Note: the PDK is modified. The flow below ran on IHP SG13G2 with a modified .lib file, in which the cells' delays, pin capacitances and power were randomly rescaled. The results are therefore not those of the original IHP SG13G2. The other PDK files (.lef, .gds, wire RC) are unchanged.

**config.mk**
```make
export PLATFORM = ihp-sg13g2
export DESIGN_NAME = serial_complement2_ctrl
export DESIGN_NICKNAME = d
export VERILOG_FILES = /design/src/rtl/serial_complement2_ctrl_pkg.sv /design/src/rtl/serial_ha_stage.sv /design/src/rtl/serial_complement2_ctrl.sv
export SDC_FILE = /design/constraint.sdc
export NUM_CORES = 1
export LEC_CHECK = 0
export ABC_AREA = 1
export CAP_MARGIN = 40
export CORE_AREA = 25 25 88 91
export DETAILED_ROUTE_END_ITERATION = 8
export DIE_AREA = 0 0 113 116
export DONT_BUFFER_PORTS = 1
export LIB_FILES = /design/modified/sg13g2_stdcell_typ_1p20V_25C.lib
export REMOVE_ABC_BUFFERS = 1
export SYNTH_ARGS = -nofsm -noshare
export SYNTH_HDL_FRONTEND = slang
export SYNTH_SLANG_ARGS = --single-unit
```
**constraint.sdc**
```tcl
create_clock -name clk -period 2.5 [get_ports clk]
set_clock_uncertainty 0.2 [all_clocks]
set_input_delay 0 -clock clk [delete_from_list [all_inputs] [get_ports clk]]
set_output_delay 0 -clock clk [all_outputs]
set_load 0.1 [all_outputs]
```
**src/rtl/serial_complement2_ctrl_pkg.sv**
```systemverilog
// Shared definitions for the bit-serial two's-complement sequencer:
// state encodings and the default operand width.
package serial_complement2_ctrl_pkg;

   localparam int unsigned DEFAULT_WIDTH = 4;

   // 2'b11 is unused and recovers to S_IDLE on the next edge
   typedef enum logic [1:0] {
      S_IDLE = 2'b00,
      S_RUN  = 2'b01,
      S_DONE = 2'b10
   } state_t;

endpackage

```
**src/rtl/serial_ha_stage.sv**
```systemverilog
// Single half-adder stage shared by every bit position of the serial complement.
module serial_ha_stage (
   input  logic x,
   input  logic y,
   output logic carry,
   output logic sum
);

   assign sum   = x ^ y;
   assign carry = x & y;

endmodule

```
**src/rtl/serial_complement2_ctrl.sv**
```systemverilog
// Bit-serial two's-complement sequencer: produces {cout, ~a + 1} one bit per cycle, LSB first,
// through a single half-adder stage, with a one-cycle done strobe on completion.
module serial_complement2_ctrl
   import serial_complement2_ctrl_pkg::*;
#(
   parameter int unsigned WIDTH = DEFAULT_WIDTH
) (
   input  logic             clk,
   input  logic             reset,
   input  logic             start,
   input  logic [WIDTH-1:0] a,
   output logic             busy,
   output logic             done,
   output logic [WIDTH:0]   result
);

   localparam int unsigned CW = (WIDTH > 1) ? $clog2(WIDTH) : 1;
   localparam logic [CW-1:0] CNT_LAST = CW'(WIDTH - 1);

   state_t           state_q, state_d;
   logic [WIDTH-1:0] op_q, op_d;
   logic [WIDTH-1:0] acc_q, acc_d;
   logic             carry_q, carry_d;
   logic [CW-1:0]    cnt_q, cnt_d;
   logic [WIDTH:0]   result_q, result_d;

   logic ha_carry;
   logic ha_sum;

   serial_ha_stage u_ha (
      .x     (~op_q[0]),
      .y     (carry_q),
      .carry (ha_carry),
      .sum   (ha_sum)
   );

   always_ff @(posedge clk or posedge reset) begin
      if (reset) begin
         state_q  <= S_IDLE;
         op_q     <= '0;
         acc_q    <= '0;
         carry_q  <= 1'b0;
         cnt_q    <= '0;
         result_q <= '0;
      end else begin
         state_q  <= state_d;
         op_q     <= op_d;
         acc_q    <= acc_d;
         carry_q  <= carry_d;
         cnt_q    <= cnt_d;
         result_q <= result_d;
      end
   end

   always_comb begin
      state_d  = state_q;
      op_d     = op_q;
      acc_d    = acc_q;
      carry_d  = carry_q;
      cnt_d    = cnt_q;
      result_d = result_q;

      case (state_q)
         S_IDLE: begin
            if (start) begin
               op_d    = a;
               carry_d = 1'b1;
               cnt_d   = '0;
               acc_d   = '0;
               state_d = S_RUN;
            end
         end
         S_RUN: begin
            acc_d   = {ha_sum, acc_q[WIDTH-1:1]};
            op_d    = op_q >> 1;
            carry_d = ha_carry;
            cnt_d   = cnt_q + CW'(1);
            // result only moves here, so partial sums are never visible
            if (cnt_q == CNT_LAST) begin
               result_d = {ha_carry, ha_sum, acc_q[WIDTH-1:1]};
               state_d  = S_DONE;
            end
         end
         S_DONE: begin
            state_d = S_IDLE;
         end
         default: begin
            state_d = S_IDLE;
         end
      endcase
   end

   assign busy   = (state_q == S_RUN) || (state_q == S_DONE);
   assign done   = (state_q == S_DONE);
   assign result = result_q;

endmodule
```
**ihp-sg13g2_excerpts/config.mk**
```make
# Excerpt of ihp-sg13g2/config.mk
# A value set with ?= is a default, which the design's own settings replace.
export DONT_USE_CELLS += \
sg13g2_lgcp_1 \
sg13g2_sighold \
sg13g2_slgcp_1 \
sg13g2_dfrbp_2
export IO_PLACER_V ?= Metal2
export IO_PLACER_H ?= Metal3
export CORE_MARGIN ?= 17.5
export PLACE_DENSITY ?= 0.65
export MIN_ROUTING_LAYER    ?= Metal2
export MAX_ROUTING_LAYER    ?= Metal5
```
**ihp-sg13g2_excerpts/tech.lef**
```lef
# Excerpt of ihp-sg13g2/lef/sg13g2_tech.lef
LAYER Metal1
  TYPE ROUTING ;
  DIRECTION HORIZONTAL ;
  PITCH 0.42 ;
  WIDTH 0.16 ;
END Metal1
LAYER Metal2
  TYPE ROUTING ;
  DIRECTION VERTICAL ;
  PITCH 0.48 ;
  WIDTH 0.20 ;
END Metal2
LAYER Metal3
  TYPE ROUTING ;
  DIRECTION HORIZONTAL ;
  PITCH 0.42 ;
  WIDTH 0.20 ;
END Metal3
LAYER Metal4
  TYPE ROUTING ;
  DIRECTION VERTICAL ;
  PITCH 0.48 ;
  WIDTH 0.20 ;
END Metal4
LAYER Metal5
  TYPE ROUTING ;
  DIRECTION HORIZONTAL ;
  PITCH 0.42 ;
  WIDTH 0.20 ;
END Metal5
# Excerpt of ihp-sg13g2/lef/sg13g2_stdcell.lef
SITE CoreSite
  CLASS CORE ;
  SIZE 0.48 BY 3.78 ;
END CoreSite
```
**ihp-sg13g2_excerpts/setRC.tcl**
```tcl
# Excerpt of ihp-sg13g2/setRC.tcl
# Resistance in kohm and capacitance in pF, per um of wire. Final timing uses extracted values instead.
set_layer_rc -layer Metal2 -resistance 2.53519E-03 -capacitance 1.69121E-04
set_layer_rc -layer Metal3 -resistance 1.54329E-03 -capacitance 1.82832E-04
set_layer_rc -layer Metal4 -resistance 6.31424E-04 -capacitance 1.66454E-04
set_layer_rc -layer Metal5 -resistance 6.84051E-04 -capacitance 8.57431E-05
set_wire_rc -signal -resistance 2.07259E-03 -capacitance 1.73072E-04
set_wire_rc -clock -resistance 2.48603E-03 -capacitance 1.44812E-04
```
**ihp-sg13g2_excerpts/modified/cells.lib**
```liberty
/* modified .lib: these are not the original PDK's values */
/* An excerpt, not the whole library; the values are the modified ones that the flow read. Cells:
   for some kinds of gate, the type with the most instances after synthesis (run 1). Some cells of
   the worst setup path after synthesis (run 1) are included. Some of that path's arcs have their
   delay table, with only the index points near the path's slews and loads. Further tables are
   examples, with their first few index points only. Other cells, attributes and tables are omitted.
   */
/* /design/modified/sg13g2_stdcell_typ_1p20V_25C.lib (modified) */
library (sg13g2_stdcell_typ_1p20V_25C) {
  delay_model : table_lookup;
  capacitive_load_unit (1,pf);
  leakage_power_unit : "1pW";
  time_unit : "1ns";
  voltage_unit : "1V";
  nom_voltage : 1.2;
  power_lut_template (POWER_7x7ds1) {
    variable_1 : input_transition_time;
    variable_2 : total_output_net_capacitance;
  }
  lu_table_template (TIMING_DELAY_7x7ds1) {
    variable_1 : input_net_transition;
    variable_2 : total_output_net_capacitance;
  }
  power_lut_template (passive_POWER_7x1ds1) {
    variable_1 : input_transition_time;
  }
  cell (sg13g2_a21oi_1) {
    area : 9.072;
    cell_leakage_power : 240.402;
    pin (Y) {
      direction : "output";
      function : "!((A1*A2)+B1)";
      max_capacitance : 0.3;
      timing () {
        related_pin : "A1";
        timing_sense : negative_unate;
        timing_type : combinational;
        cell_rise (TIMING_DELAY_7x7ds1) {
          index_1 ("0.0186, 0.0966");
          index_2 ("0.001, 0.0234");
          values ( \
            "0.0708344, 0.269842", \
            "0.109698, 0.318855" \
          );
        }
      }
    }
    pin (A1) {
      direction : "input";
      capacitance : 0.00280295;
      rise_capacitance : 0.00277691;
      fall_capacitance : 0.00282899;
    }
    pin (A2) {
      direction : "input";
      capacitance : 0.00283603;
      rise_capacitance : 0.00287911;
      fall_capacitance : 0.00279294;
    }
    pin (B1) {
      direction : "input";
      capacitance : 0.00267681;
      rise_capacitance : 0.00274238;
      fall_capacitance : 0.00261124;
    }
  }
  cell (sg13g2_buf_4) {
    area : 14.5152;
    cell_leakage_power : 769.167;
    pin (X) {
      direction : "output";
      function : "A";
      max_capacitance : 1.2;
      timing () {
        related_pin : "A";
        timing_sense : positive_unate;
        timing_type : combinational;
        cell_rise (TIMING_DELAY_7x7ds1) {
          index_1 ("0.0186, 0.0966");
          index_2 ("0.001, 0.0936");
          values ( \
            "0.0729886, 0.150866", \
            "0.115939, 0.195035" \
          );
        }
      }
    }
    pin (A) {
      direction : "input";
      capacitance : 0.00392428;
      rise_capacitance : 0.00409075;
      fall_capacitance : 0.00375782;
    }
  }
  cell (sg13g2_dfrbpq_1) {
    area : 48.9888;
    cell_leakage_power : 658.566;
    pin (Q) {
      direction : "output";
      function : "IQ";
      max_capacitance : 0.3;
      timing () {
        related_pin : "CLK";
        timing_sense : non_unate;
        timing_type : rising_edge;
        cell_rise (TIMING_DELAY_7x7ds1) {
          index_1 ("0.0186, 0.0966, 0.174");
          index_2 ("0.001, 0.0234");
          values ( \
            "0.237594, 0.336765", \
            "0.294702, 0.394747", \
            "0.333719, 0.43358" \
          );
        }
      }
    }
    pin (CLK) {
      direction : "input";
      capacitance : 0.00296356;
      rise_capacitance : 0.0031772;
      fall_capacitance : 0.0027143;
      internal_power () {
        rise_power (passive_POWER_7x1ds1) {
          index_1 ("0.0186, 0.0966");
          values ( \
            "0.00972118, 0.00938124" \
          );
        }
      }
    }
    pin (D) {
      direction : "input";
      capacitance : 0.00151899;
      rise_capacitance : 0.0015082;
      fall_capacitance : 0.0015298;
    }
    pin (RESET_B) {
      direction : "input";
      capacitance : 0.00544273;
      rise_capacitance : 0.00545335;
      fall_capacitance : 0.00543387;
    }
    ff (IQ,IQN) {
      clear : "RESET_B'";
      clocked_on : "CLK";
      next_state : "D";
    }
  }
  cell (sg13g2_inv_1) {
    area : 5.4432;
    cell_leakage_power : 139.237;
    pin (Y) {
      direction : "output";
      function : "!(A)";
      max_capacitance : 0.3;
      timing () {
        related_pin : "A";
        timing_sense : negative_unate;
        timing_type : combinational;
        cell_fall (TIMING_DELAY_7x7ds1) {
          index_1 ("0.0186, 0.0966");
          index_2 ("0.001, 0.0234, 0.039");
          values ( \
            "0.0242582, 0.0880208, 0.130062", \
            "0.0484147, 0.143777, 0.189688" \
          );
        }
      }
    }
    pin (A) {
      direction : "input";
      capacitance : 0.00289612;
      rise_capacitance : 0.00294839;
      fall_capacitance : 0.00284387;
    }
  }
  cell (sg13g2_nand2_1) {
    area : 7.2576;
    cell_leakage_power : 129.181;
    pin (Y) {
      direction : "output";
      function : "!(A*B)";
      max_capacitance : 0.3;
      internal_power () {
        related_pin : "B";
        rise_power (POWER_7x7ds1) {
          index_1 ("0.0186, 0.0966, 0.174");
          index_2 ("0.001, 0.0234, 0.039");
          values ( \
            "0.00220587, 0.00237271, 0.0023448", \
            "0.00203336, 0.00221878, 0.00222465", \
            "0.00216492, 0.00214904, 0.002191" \
          );
        }
      }
    }
    pin (A) {
      direction : "input";
      capacitance : 0.00245304;
      rise_capacitance : 0.00248849;
      fall_capacitance : 0.00241759;
    }
    pin (B) {
      direction : "input";
      capacitance : 0.0025314;
      rise_capacitance : 0.00263163;
      fall_capacitance : 0.00243117;
    }
  }
  cell (sg13g2_nand2b_1) {
    area : 9.072;
    pin (Y) {
      direction : "output";
      function : "!(!A_N*B)";
      max_capacitance : 0.3;
      timing () {
        related_pin : "A_N";
        timing_sense : positive_unate;
        timing_type : combinational;
        cell_rise (TIMING_DELAY_7x7ds1) {
          index_1 ("1.263, 2.5074");
          index_2 ("0.0648, 0.108, 0.18");
          values ( \
            "0.744201, 0.949889, 1.29351", \
            "0.90998, 1.11707, 1.45922" \
          );
        }
      }
    }
    pin (A_N) {
      direction : "input";
      capacitance : 0.00190585;
      rise_capacitance : 0.00193129;
      fall_capacitance : 0.00188042;
    }
    pin (B) {
      direction : "input";
      capacitance : 0.00257156;
      rise_capacitance : 0.00267215;
      fall_capacitance : 0.00247098;
    }
  }
  cell (sg13g2_nor2_1) {
    area : 7.2576;
    cell_leakage_power : 141.799;
    pin (Y) {
      direction : "output";
      function : "!(A+B)";
      max_capacitance : 0.3;
      timing () {
        related_pin : "B";
        timing_sense : negative_unate;
        timing_type : combinational;
        cell_rise (TIMING_DELAY_7x7ds1) {
          index_1 ("0.0186, 0.0966");
          index_2 ("0.0648, 0.108");
          values ( \
            "0.617398, 0.994746", \
            "0.67208, 1.05006" \
          );
        }
      }
    }
    pin (A) {
      direction : "input";
      capacitance : 0.00374004;
      rise_capacitance : 0.00370498;
      fall_capacitance : 0.00377509;
    }
    pin (B) {
      direction : "input";
      capacitance : 0.00359044;
      rise_capacitance : 0.00368111;
      fall_capacitance : 0.00349977;
    }
  }
  cell (sg13g2_o21ai_1) {
    area : 9.072;
    cell_leakage_power : 200.091;
    pin (Y) {
      direction : "output";
      function : "!((A1+A2)*B1)";
      max_capacitance : 0.3;
      timing () {
        related_pin : "A1";
        timing_sense : negative_unate;
        timing_type : combinational;
        cell_rise (TIMING_DELAY_7x7ds1) {
          index_1 ("0.0186, 0.0966");
          index_2 ("0.001, 0.0234");
          values ( \
            "0.0748625, 0.250462", \
            "0.10679, 0.286756" \
          );
        }
      }
      internal_power () {
        related_pin : "B1";
        rise_power (POWER_7x7ds1) {
          index_1 ("0.0186, 0.0966, 0.174");
          index_2 ("0.001, 0.0234, 0.039");
          values ( \
            "0.001519, 0.00197964, 0.0019728", \
            "0.00138144, 0.00176794, 0.00180289", \
            "0.00151444, 0.00163819, 0.00176049" \
          );
        }
      }
    }
    pin (A1) {
      direction : "input";
      capacitance : 0.00418072;
      rise_capacitance : 0.00429558;
      fall_capacitance : 0.00406586;
    }
    pin (A2) {
      direction : "input";
      capacitance : 0.00414234;
      rise_capacitance : 0.00437415;
      fall_capacitance : 0.00391054;
    }
    pin (B1) {
      direction : "input";
      capacitance : 0.00397994;
      rise_capacitance : 0.00409153;
      fall_capacitance : 0.00386835;
    }
  }
  cell (sg13g2_xor2_1) {
    area : 14.5152;
    cell_leakage_power : 395.508;
    pin (X) {
      direction : "output";
      function : "(A^B)";
      max_capacitance : 0.3;
      timing () {
        related_pin : "A";
        timing_sense : non_unate;
        timing_type : combinational;
        cell_rise (TIMING_DELAY_7x7ds1) {
          index_1 ("0.0186, 0.0966");
          index_2 ("0.001, 0.0234");
          values ( \
            "0.0692969, 0.224987", \
            "0.103061, 0.264045" \
          );
        }
      }
    }
    pin (A) {
      direction : "input";
      capacitance : 0.00706668;
      rise_capacitance : 0.00715079;
      fall_capacitance : 0.00698256;
    }
    pin (B) {
      direction : "input";
      capacitance : 0.0063168;
      rise_capacitance : 0.00641663;
      fall_capacitance : 0.00621697;
    }
  }
}
```
(results with the modified .lib)
# --- Yosys cells after proc, flatten, opt, wreduce, memory -nomap -nowiden ---
# Index checks and enable logic that the tools add are counted.
op_classes:
  n_div: 0
  reduce_logical: 6
  eq_ne: 5
  order_cmp: 0
  bitwise: 3
  n_addsub: 1
  n_mul: 0
  shifts: 0
  mux: 11
op_table:
  columns: ["op", "count"]
  rows:
  - ["$pmux W4 S2", 2]
  - ["$mux W4", 2]
  - ["$pmux W2 S2", 2]
  - ["$mux W2", 3]
  - ["$reduce_and A2 Y1", 3]
  - ["$eq A2 B2 Y1 const B", 2]
  - ["$ne A2 B2 Y1 const B", 2]
  - ["$add A2 B1 Y2 const B", 1]
  - ["$eq A2 B1 Y1 const B", 1]
  - ["$logic_not A2 Y1", 1]
  - ["$pmux W1 S2", 1]
  - ["$reduce_bool A2 Y1", 1]
  - ["$and A1 B1 Y1", 1]
  - ["$logic_or A1 B1 Y1", 1]
  - ["$mux W1", 1]
  - ["$not A1 Y1", 1]
  - ["$xor A1 B1 Y1", 1]
word_totals:
  latch_bits: 0
  register_bits: 18
  wordCells: 32
  ram_bits: 0
  in_bits: 7
  n_memories: 0
  romBits: 0
  out_inout_bits: 7

# --- Depth between registers and ports, before layout ---
# Gate-level depths: netlist (run 1).
depth:
  ltp_word: 3
  mapped_depth: 6

# --- Modules after synthesis ---
# Synthesis (run 1) repeated with hierarchy kept, for this count alone.
unflattened:
  hier_cells: 83
  hier_area_um2: 1369.8
by_module_without_submodules:
  columns: ["mod", "seq_area_each_um2", "instances", "area_per_inst_um2", "cells_per_inst"]
  rows:
  - ["serial_complement2_ctrl", 832.8, 1, 1339.0, 80]
  - ["serial_ha_stage", 0.0, 1, 30.8, 3]

# --- Worst setup path after synthesis (run 1) ---
# OpenSTA, ideal clock, no wires.
synth_path:
  kind: "reg2out"
  from: "reg state_q[1]"
  to: "out busy"
  path_slack_ps: 61
  t_arrival_ps: 2239
  t_required_ps: 2300
  stages_incl_launch_ff: 4
  path_cell_list: "dfrbpq_1 -> inv_1 -> nor2_1 -> nand2b_1"
synth_via:
  elab_chain_cells: 2
synth_rtl:
  columns: ["element", "line", "source"]
  rows:
  - ["start: declaration", "serial_complement2_ctrl.sv:20", "state_t state_q, state_d;"]
  - ["start signal: assignment", "serial_complement2_ctrl.sv:46", "state_q <= state_d;"]
  - ["$eq A2 B2 Y1", null, null]
  - ["via done", "serial_complement2_ctrl.sv:13", "output logic done,"]
  - ["$logic_or A1 B1 Y1", "serial_complement2_ctrl.sv:93", "assign busy = (state_q == S_RUN) || (state_q == S_DONE);"]
  - ["end: declaration", "serial_complement2_ctrl.sv:12", "output logic busy,"]
# The timed path passes the listed nets, and every way through them passes these cells.

# --- Worst setup path after layout (run 1) ---
layout_path:
  from: "reg state_q[0]"
  to: "reg result_q[4] (netlist: result[4])"
layout_via:
  elab_chain_cells: 2
layout_rtl:
  columns: ["element", "line", "source"]
  rows:
  - ["$eq A2 B1 Y1", "serial_complement2_ctrl.sv:63", "case (state_q)"]
  - ["$reduce_and A2 Y1 (no line)", null, null]
  - ["end signal: assignment", "serial_complement2_ctrl.sv:51", "result_q <= result_d;"]
  - ["end: declaration", "serial_complement2_ctrl.sv:25", "logic [WIDTH:0] result_q, result_d;"]
# No other way between the ends.
# A chain may end at the register's enable or synchronous reset.

# --- Use of the excerpt's cells after synthesis (run 1) ---
synth_cell_usage:
  columns: ["cell_type", "count", "area_um2"]
  rows:
  - ["o21ai_1", 20, 181.4]
  - ["dfrbpq_1", 17, 832.8]
  - ["inv_1", 15, 81.6]
  - ["nand2_1", 14, 101.6]
  - ["a21oi_1", 3, 27.2]
  - ["nand2b_1", 3, 27.2]
  - ["nor2_1", 2, 14.5]
  - ["buf_4", 1, 14.5]
  - ["xor2_1", 1, 14.5]
  - ["types not in the excerpt (5)", 5, 56.2]
  - ["total", 81, 1351.7]

# --- Worst setup path after synthesis (run 1), arc by arc ---
# OpenSTA, ideal clock, no wires.
synth_path_start:
  kind: "reg2out"
  launch_clock_arrival_ns: 0.0000
synth_path_arcs:
  columns: ["cell_type", "arc", "edges", "input_slew_ns", "output_load_pF", "arc_delay_ns"]
  rows:
  - ["dfrbpq_1", "CLK->Q", "rise->rise", 0.0000, 0.0100, 0.2639]
  - ["inv_1", "A->Y", "rise->fall", 0.0788, 0.0122, 0.0870]
  - ["nor2_1", "B->Y", "fall->rise", 0.0656, 0.1019, 0.9750]
  - ["nand2b_1", "A_N->Y", "rise->rise", 1.2734, 0.1000, 0.9132]
synth_capture:
  t_arrival_ns: 2.2390
  t_required_ns: 2.3000
  path_slack_ns: 0.0610

(results with the modified .lib)
==> reports/metrics.json, run 1 <==
{
  "status": {
    "run_status": "finished clean"
  },
  "final_layout": {
    "mostFrequentLayoutCell": "o21ai_1",
    "area_of_combinational_cells_with_multiple_inputs_um2": 422.8,
    "leading_cell_types_in_the_layout_fill_and_taps_excluded": "20 x o21ai_1, 18 x inv_1, 17 x dfrbpq_1, 14 x nand2_1, 11 x buf_1",
    "final_cell_area_excluding_filler_cells_um2": 1602,
    "antenna_cells": 0,
    "area_delta_synth_final_pct": 18.52,
    "nFillCells": 263,
    "drive_above_1_share_pct": 8.411,
    "layoutNonFillerInstCount": 107,
    "seq_area_um2": 832.8,
    "num-nets-final": 113
  },
  "die": {
    "io_pins": 14,
    "die_boundary_width_um": 113,
    "floorplan.rows": 17,
    "starting_density_of_the_core_pct": 33.71,
    "area_of_the_die_um2": 13110,
    "die_height_um": 116,
    "core_region_area_um2": 4010,
    "n_tap_cell": 0
  },
  "critical_path": {
    "r2r.worst_path.cells": 7,
    "cp-end-kind": "flip-flop",
    "critical_path.slowest_cell": "dfrbpq_1",
    "r2r-start": "state_q[0]$_DFFE_PP0P_",
    "worst-path-max-fanout": 7,
    "setup.worst_path.end": "result[4]$_DFFE_PP0P_",
    "worst_ep_arrival_time_ps": 1440,
    "worst-path-buf-inv": 4,
    "worstSetupPathDepth": 7,
    "critical_path.reg2reg.endpoint": "result[4]$_DFFE_PP0P_",
    "crit_path_start_kind": "flip-flop",
    "regToRegSetupSlack_ps": 870,
    "critPathTopFamily": "buffers and inverters",
    "cp_slowest_stage_delay_ps": 320,
    "worst-setup-path-type": "flip-flop to flip-flop",
    "path_cells": "inv_1, nor2_2, buf_1, inv_1, buf_1, o21ai_1, o21ai_1",
    "worstSetupStartpoint": "state_q[0]$_DFFE_PP0P_",
    "cp_data_required_time_ps": 2310
  },
  "pwr": {
    "total_switching_power_mw": 0.4120,
    "clock_power_share_pct": 10.3,
    "cell_internal_pwr_mw": 0.6205,
    "pwr-share-comb_pct": 40.0,
    "power.static_leakage_nw": 241.2,
    "share_seq_of_total_power_pct": 49.7,
    "power.share.switching_pct": 39.89,
    "ir_drop_uv": 2349,
    "power_density_nw_per_um2": 644.6
  },
  "timing": {
    "final_min_period_over_clock_period_pct": 65.20,
    "report.final.setup_viol": 0,
    "fmax_ghz": 0.6135,
    "max_fanout_violation_count": 0,
    "report.final.hold_viol_count": 0,
    "grt_setup_unrepaired": "false",
    "setup_tns_ps": 0,
    "number_of_max_slew_violations_in_the_final_report": 0,
    "post-route-min-period_ps": 1630,
    "timing.slew.headroom_pct": 82.37,
    "timing_worst_slew_pin_value_ps": 442.1,
    "final.hold.worst_slack_ps": 2.766
  },
  "global_routing": {
    "globalRouteTotalUtil_pct": 2.677,
    "first_global_vias": 641,
    "antenna_found_initial": 0,
    "grt_start_max_net_pins": 9,
    "globalRoute.totalOverflow": 0,
    "grt_first_pass_wirelength_um": 3679
  },
  "routing": {
    "routedLengthmetal2_um": 1030,
    "detail_route.first_pass.iterations": 4,
    "drc": 0,
    "antenna_violating_nets_post_route": 0,
    "routed.top_layer": "Metal4",
    "length_of_routed_metal3_wiring_um": 1138,
    "routed_wire_length_per_instance_um": 20.47,
    "finalWirelength_um": 2190,
    "drtIter0Drc": 65,
    "vias_per_cell": 5.364,
    "metal4WireLength_um": 21,
    "route.vias.total": 574
  },
  "place": {
    "place.detailed.instances": 92,
    "finalWeightedCongestion": 0.4971,
    "placed_area_um2": 1426,
    "io_buffers": 0,
    "detailedPlacementHpwl_um": 1674
  },
  "yosys": {
    "synthesis.yosys.warnings": 1,
    "synthCells": 81,
    "cell_area_after_synthesis_um2": 1352,
    "ys_ff_latch": 17,
    "synthesis.area_per_instance_um2": 16.69,
    "ys_seq_area_share_pct": 61.61,
    "synth_cell_types": 14
  },
  "clock_tree": {
    "cts.repair.resized": 0,
    "tritoncts.num_buffers": 5,
    "clk_root_buffer_cell": "buf_2",
    "clock_path_buffers": 2,
    "cts.htree.levels": 2,
    "clock_latency_ps": 200,
    "cts.sinks": 17,
    "cts_tree": "done",
    "clk_transition_reported_paths_ps": 60
  },
  "hold_path": {
    "holdCritPathClass": "input port to flip-flop"
  },
  "flow_run": {
    "max_cap_viol_count": 0
  }
}
[registers in the layout, summed over array words and instances, names as in the netlist]
| register | cells |
|---|---|
| acc_q | 3 |
| carry_q | 1 |
| cnt_q | 2 |
| op_q | 4 |
| result | 5 |
| state_q | 2 |
[tightest hold or removal path, stage by stage]
cell     delay (ps)
nand2_1         100
o21ai_1         100
a21oi_1         100
[power groups by stage]
stage | registers, mW | logic [mW] | clock network [mW]
after floorplan | 0.620 | 0.220 | 0
after detailed placement | 0.519 | 0.403 | 0
after global routing | 0.523 | 0.455 | 0.121
after global placement | 0.519 | 0.402 | 0
after CTS | 0.513 | 0.417 | 0.108
final | 0.513 | 0.414 | 0.106
[per-stage QoR]
step	utilization (%)	setup WS [ps]	power [mW]
2_1_floorplan	-	60.97	0.8402
3_3_place_gp	35.57	976.6	0.9206
3_5_place_dp	35.57	900.0	0.9228
4_1_cts	39.95	876.1	1.039
5_1_grt	39.95	718.0	1.098
6_report	39.95	869.9	1.033
[layer usage]
metal / up-vias / track usage [%]
Metal1: 320 / -
Metal2: 248 / 5.626
Metal3: 6 / 5.095
Metal4: 0 / 0
Metal5: - / 0
[logic make-up after synthesis]
group           count (synthesis)  share of synthesized area, %
compound gates                 24                         16.24
simple gates                   23                         13.96
flops                          17                         61.61
buf+inv                        16                         7.114
xor+xnor                        1                         1.074
[worst min path at each step]
stage / start / to / cells past startpoint
2_1_floorplan: a[3] / op_q[3]$_DFFE_PP0P_ / 2
3_3_place_gp: a[3] / op_q[3]$_DFFE_PP0P_ / 2
3_5_place_dp: a[3] / op_q[3]$_DFFE_PP0P_ / 2
4_1_cts: start / op_q[0]$_DFFE_PP0P_ / 3
5_1_grt: start / op_q[1]$_DFFE_PP0P_ / 3
6_report: start / op_q[0]$_DFFE_PP0P_ / 3
[repair_timing]
action / 4_1_cts / 5_1_grt
setup buffers: 0 / 0
hold endpoints to repair: 10 / 0
hold buffers: 7 / 0
[cell type report]
type	count	share of cell area, %
repair buffers	19	12.68
inverters	15	5.096
multi-input cells	48	26.39
clock inverters	3	1.019
clock buffers	5	2.831
flip-flops and latches	17	51.98
[synthesized netlist by cell type, drive strengths merged]
| cell | instances | area [um2] |
|---|---|---|
| a22oi | 1 | 10.85 |
| dfrbpq | 17 | 832.8 |
| inv | 15 | 81.65 |
| o21ai | 20 | 181.4 |
| nand3 | 1 | 9.072 |
| a21oi | 3 | 27.22 |
| nor2 | 3 | 25.40 |
| xor2 | 1 | 14.52 |
| buf | 1 | 14.52 |
| nand2b | 4 | 41.73 |
| nand2 | 15 | 112.5 |
(Power assumes the default switching activity.)
==> run 2, diff against run 1 <==
clock period = 1.5 ns   (was 2.5 ns; I/O delays follow)
(results with the modified .lib)
==> reports/metrics.json, run 2 (same netlist as run 1, synthesis figures left out) <==
{
  "status": {
    "run_status": {"value": "finished clean", "change": "unchanged"}
  },
  "hold_path": {
    "timing.hold.worst_endpoint": {"value": "op_q[2]$_DFFE_PP0P_", "change": "was op_q[0]$_DFFE_PP0P_"},
    "worstHoldPathCells": {"value": 3, "change": "unchanged"},
    "hold_start": {"value": "start", "change": "unchanged"},
    "holdCritPathClass": {"value": "input port to flip-flop", "change": "unchanged"}
  },
  "routing": {
    "antenna_violating_nets_post_route": {"value": 0, "change": "unchanged"},
    "drc": {"value": 0, "change": "unchanged"},
    "routed_wire_length_per_instance": {"value": 21.59, "unit": "um", "change": "was 20.47 um"},
    "drtIter0Drc": {"value": 29, "change": "was 65"},
    "route.vias.total": {"value": 606, "change": "was 574"},
    "routedLengthmetal2": {"value": 1214, "unit": "um", "change": "was 1030 um"},
    "detail_route.first_pass.iterations": {"value": 3, "change": "was 4"},
    "finalWirelength": {"value": 2418, "unit": "um", "change": "was 2190 um"},
    "vias_per_cell": {"value": 5.411, "change": "was 5.364"},
    "length_of_routed_metal3_wiring": {"value": 1199, "unit": "um", "change": "was 1138 um"},
    "metal4WireLength": {"value": 5, "unit": "um", "change": "was 21 um"}
  },
  "timing": {
    "timing.slew.headroom": {"value": 82.45, "unit": "%", "change": "was 82.37%"},
    "report.final.setup_viol": {"value": 0, "change": "unchanged"},
    "report.final.hold_viol_count": {"value": 0, "change": "unchanged"},
    "max_fanout_violation_count": {"value": 0, "change": "unchanged"},
    "grt_setup_unrepaired": {"value": "true", "change": "was false"},
    "fmax": {"value": 0.7236, "unit": "GHz", "change": "was 0.6135 GHz"},
    "post-route-min-period": {"value": 1382, "unit": "ps", "change": "was 1630 ps"},
    "timing_worst_slew_pin_value": {"value": 440.0, "unit": "ps", "change": "was 442.1 ps"},
    "final_min_period_over_clock_period": {"value": 92.13, "unit": "%", "change": "was 65.20%"},
    "number_of_max_slew_violations_in_the_final_report": {"value": 0, "change": "unchanged"},
    "final.hold.worst_slack": {"value": 16.77, "unit": "ps", "change": "was 2.766 ps"}
  },
  "flow_run": {
    "max_cap_viol_count": {"value": 0, "change": "unchanged"}
  },
  "critical_path": {
    "cp_data_required_time": {"value": 1300, "unit": "ps", "change": "was 2310 ps"},
    "r2r-start": {"value": "state_q[0]$_DFFE_PP0P_", "change": "unchanged"},
    "worst_ep_arrival_time": {"value": 1180, "unit": "ps", "change": "was 1440 ps"},
    "r2r.worst_path.cells": {"value": 6, "change": "was 7"},
    "critical_path.reg2reg.endpoint": {"value": "result[3]$_DFFE_PP0P_", "change": "was result[4]$_DFFE_PP0P_"},
    "worst-setup-path-type": {"value": "flip-flop to flip-flop", "change": "unchanged"},
    "crit_path_start_kind": {"value": "flip-flop", "change": "unchanged"},
    "cp-end-kind": {"value": "flip-flop", "change": "unchanged"},
    "worst-path-max-fanout": {"value": 6, "change": "was 7"},
    "regToRegSetupSlack": {"value": 120, "unit": "ps", "change": "was 870 ps"}
  },
  "final_layout": {
    "num-nets-final": {"value": 118, "change": "was 113"},
    "area_delta_synth_final": {"value": 22.55, "unit": "%", "change": "was 18.52%"},
    "drive_above_1_share": {"value": 11.61, "unit": "%", "change": "was 8.411%"},
    "seq_area": {"value": 834.6, "unit": "um2", "change": "was 832.8 um2"},
    "final_util": {"value": 41.31, "unit": "%", "change": "was 39.95%"},
    "nFillCells": {"value": 263, "change": "unchanged"},
    "antenna_cells": {"value": 0, "change": "unchanged"},
    "mostFrequentLayoutCell": {"value": "o21ai_1", "change": "unchanged"},
    "number_of_flip_flops_under_the_largest_register_name": {"value": 5, "change": "unchanged"},
    "layoutNonFillerInstCount": {"value": 112, "change": "was 107"},
    "leading_cell_types_in_the_layout_fill_and_taps_excluded": {"value": "20 x o21ai_1, 18 x inv_1, 16 x dfrbpq_1, 14 x nand2_1, 14 x buf_1", "change": "was 20 x o21ai_1, 18 x inv_1, 17 x dfrbpq_1, 14 x nand2_1, 11 x buf_1"},
    "area_of_combinational_cells_with_multiple_inputs": {"value": 422.8, "unit": "um2", "change": "unchanged"}
  },
  "pwr": {
    "power.static_leakage": {"value": 238.3, "unit": "nW", "change": "was 241.2 nW"},
    "ir_drop": {"value": 5066, "unit": "uV", "change": "was 2349 uV"},
    "share_seq_of_total_power": {"value": 47.8, "unit": "%", "change": "was 49.7%"},
    "total_switching_power": {"value": 0.7135, "unit": "mW", "change": "was 0.4120 mW"},
    "pwr-share-comb": {"value": 42.4, "unit": "%", "change": "was 40.0%"},
    "report.power.total": {"value": 1.795, "unit": "mW", "change": "was 1.033 mW"},
    "power.share.switching": {"value": 39.75, "unit": "%", "change": "was 39.89%"},
    "power_density": {"value": 1083, "unit": "nW/um2", "change": "was 644.6 nW/um2"},
    "clock_power_share": {"value": 9.8, "unit": "%", "change": "was 10.3%"},
    "cell_internal_pwr": {"value": 1.081, "unit": "mW", "change": "was 0.6205 mW"}
  },
  "global_routing": {
    "antenna_found_initial": {"value": 0, "change": "unchanged"},
    "first_global_vias": {"value": 665, "change": "was 641"},
    "metal2_routing_resource_usage_after_global_routing": {"value": 6.224, "unit": "%", "change": "was 5.626%"},
    "grt_busiest_layer": {"value": "Metal2", "change": "unchanged"},
    "grtUsagemetal3": {"value": 5.291, "unit": "%", "change": "was 5.095%"},
    "globalRouteTotalUtil": {"value": 2.865, "unit": "%", "change": "was 2.677%"},
    "global_route.usage.metal4": {"value": 0, "unit": "%", "change": "unchanged"},
    "grt_first_pass_wirelength": {"value": 4096, "unit": "um", "change": "was 3679 um"},
    "grt_start_max_net_pins": {"value": 9, "change": "unchanged"},
    "globalRoute.totalOverflow": {"value": 0, "change": "unchanged"}
  },
  "die": {
    "n_tap_cell": {"value": 0, "change": "unchanged"},
    "starting_density_of_the_core": {"value": 33.71, "unit": "%", "change": "unchanged"},
    "area_of_the_die": {"value": 13110, "unit": "um2", "change": "unchanged"},
    "die_height": {"value": 116, "unit": "um", "change": "unchanged"},
    "core_region_area": {"value": 4010, "unit": "um2", "change": "unchanged"},
    "floorplan.rows": {"value": 17, "change": "unchanged"},
    "io_pins": {"value": 14, "change": "unchanged"},
    "die_boundary_width": {"value": 113, "unit": "um", "change": "unchanged"}
  },
  "place": {
    "finalWeightedCongestion": {"value": 0.4930, "change": "was 0.4971"},
    "place.detailed.instances": {"value": 95, "change": "was 92"},
    "detailedPlacementHpwl": {"value": 1823, "unit": "um", "change": "was 1674 um"},
    "io_buffers": {"value": 0, "change": "unchanged"}
  },
  "clock_tree": {
    "clock_path_buffers": {"value": 2, "change": "unchanged"},
    "clk_root_buffer_cell": {"value": "buf_2", "change": "unchanged"},
    "clk_transition_reported_paths": {"value": 60, "unit": "ps", "change": "about the same"},
    "tritoncts.num_buffers": {"value": 5, "change": "unchanged"},
    "clock_latency": {"value": 190, "unit": "ps", "change": "was 200 ps"},
    "cts.htree.levels": {"value": 2, "change": "unchanged"},
    "cts_tree": {"value": "done", "change": "unchanged"},
    "cts.sinks": {"value": 17, "change": "unchanged"}
  }
}
==> run 2: cell types whose count changed in the layout (fill, tap and decap cells not counted), sizes merged <==
cell	change
buf	+6
dlygate4sd3	-1
==> run 2: what timing repair did <==
action	in CTS	in global routing
hold endpoints to repair	6	0
setup buffers	0	3
resized for setup	0	2
endpoints found under the setup margin	0	7
hold buffers	6	0
==> run 2: worst max-delay path: stages (launching register included) <==
cell      delay (ps)
dfrbpq_2         320
inv_1             80
nor2_2           130
inv_1             80
buf_1            160
o21ai_1          150
o21ai_1           80
==> run 2: worst max-delay path by stage <==
stage,start,to,slack (ps),cells past startpoint
after floorplan,state_q[1]$_DFFE_PP0P_,busy,-940,3
after global placement,state_q[0]$_DFFE_PP0P_,cnt_q[0]$_DFFE_PP0P_,150,4
after detailed placement,state_q[0]$_DFFE_PP0P_,acc_q[2]$_DFFE_PP0P_,110,4
after CTS,state_q[0]$_DFFE_PP0P_,busy,30,6
after global routing,state_q[0]$_DFFE_PP0P_,busy,-20,6
final,state_q[0]$_DFFE_PP0P_,result[3]$_DFFE_PP0P_,120,6
==> run 2: power groups by stage <==
| stage | clock network [mW] | logic [mW] | registers, mW |
|---|---|---|---|
| floorplan | 0 | 0.367 | 1.03 |
| global placement | 0 | 0.713 | 0.862 |
| detailed placement | 0 | 0.733 | 0.866 |
| CTS | 0.180 | 0.745 | 0.858 |
| global route | 0.204 | 0.832 | 0.877 |
| finish | 0.175 | 0.761 | 0.858 |
==> run 2: cell type report <==
cell class,count,area share (%)
clock inverter,3,0.9858
timing repair buffer,24,15.44
multi-input combinational,48,25.52
inverter,15,4.929
sequential,17,50.38
clock buffer,5,2.738
==> run 2: layer usage <==
layer | vias up | share of wire [%]
Metal5 | - | 0
Metal4 | 0 | 0.21
Metal3 | 2 | 50
Metal2 | 275 | 50
Metal1 | 329 | -
==> run 2: metrics by stage <==
step	worst slack, ps	instance area [um2]	setup TNS (ps)
after global placement	152.3	1464	0
after detailed placement	111.2	1464	0
after CTS	30.87	1624	0
after floorplan	-939.0	1337	-964.9
final	118.0	1657	0
after global routing	-15.31	1657	-15.31
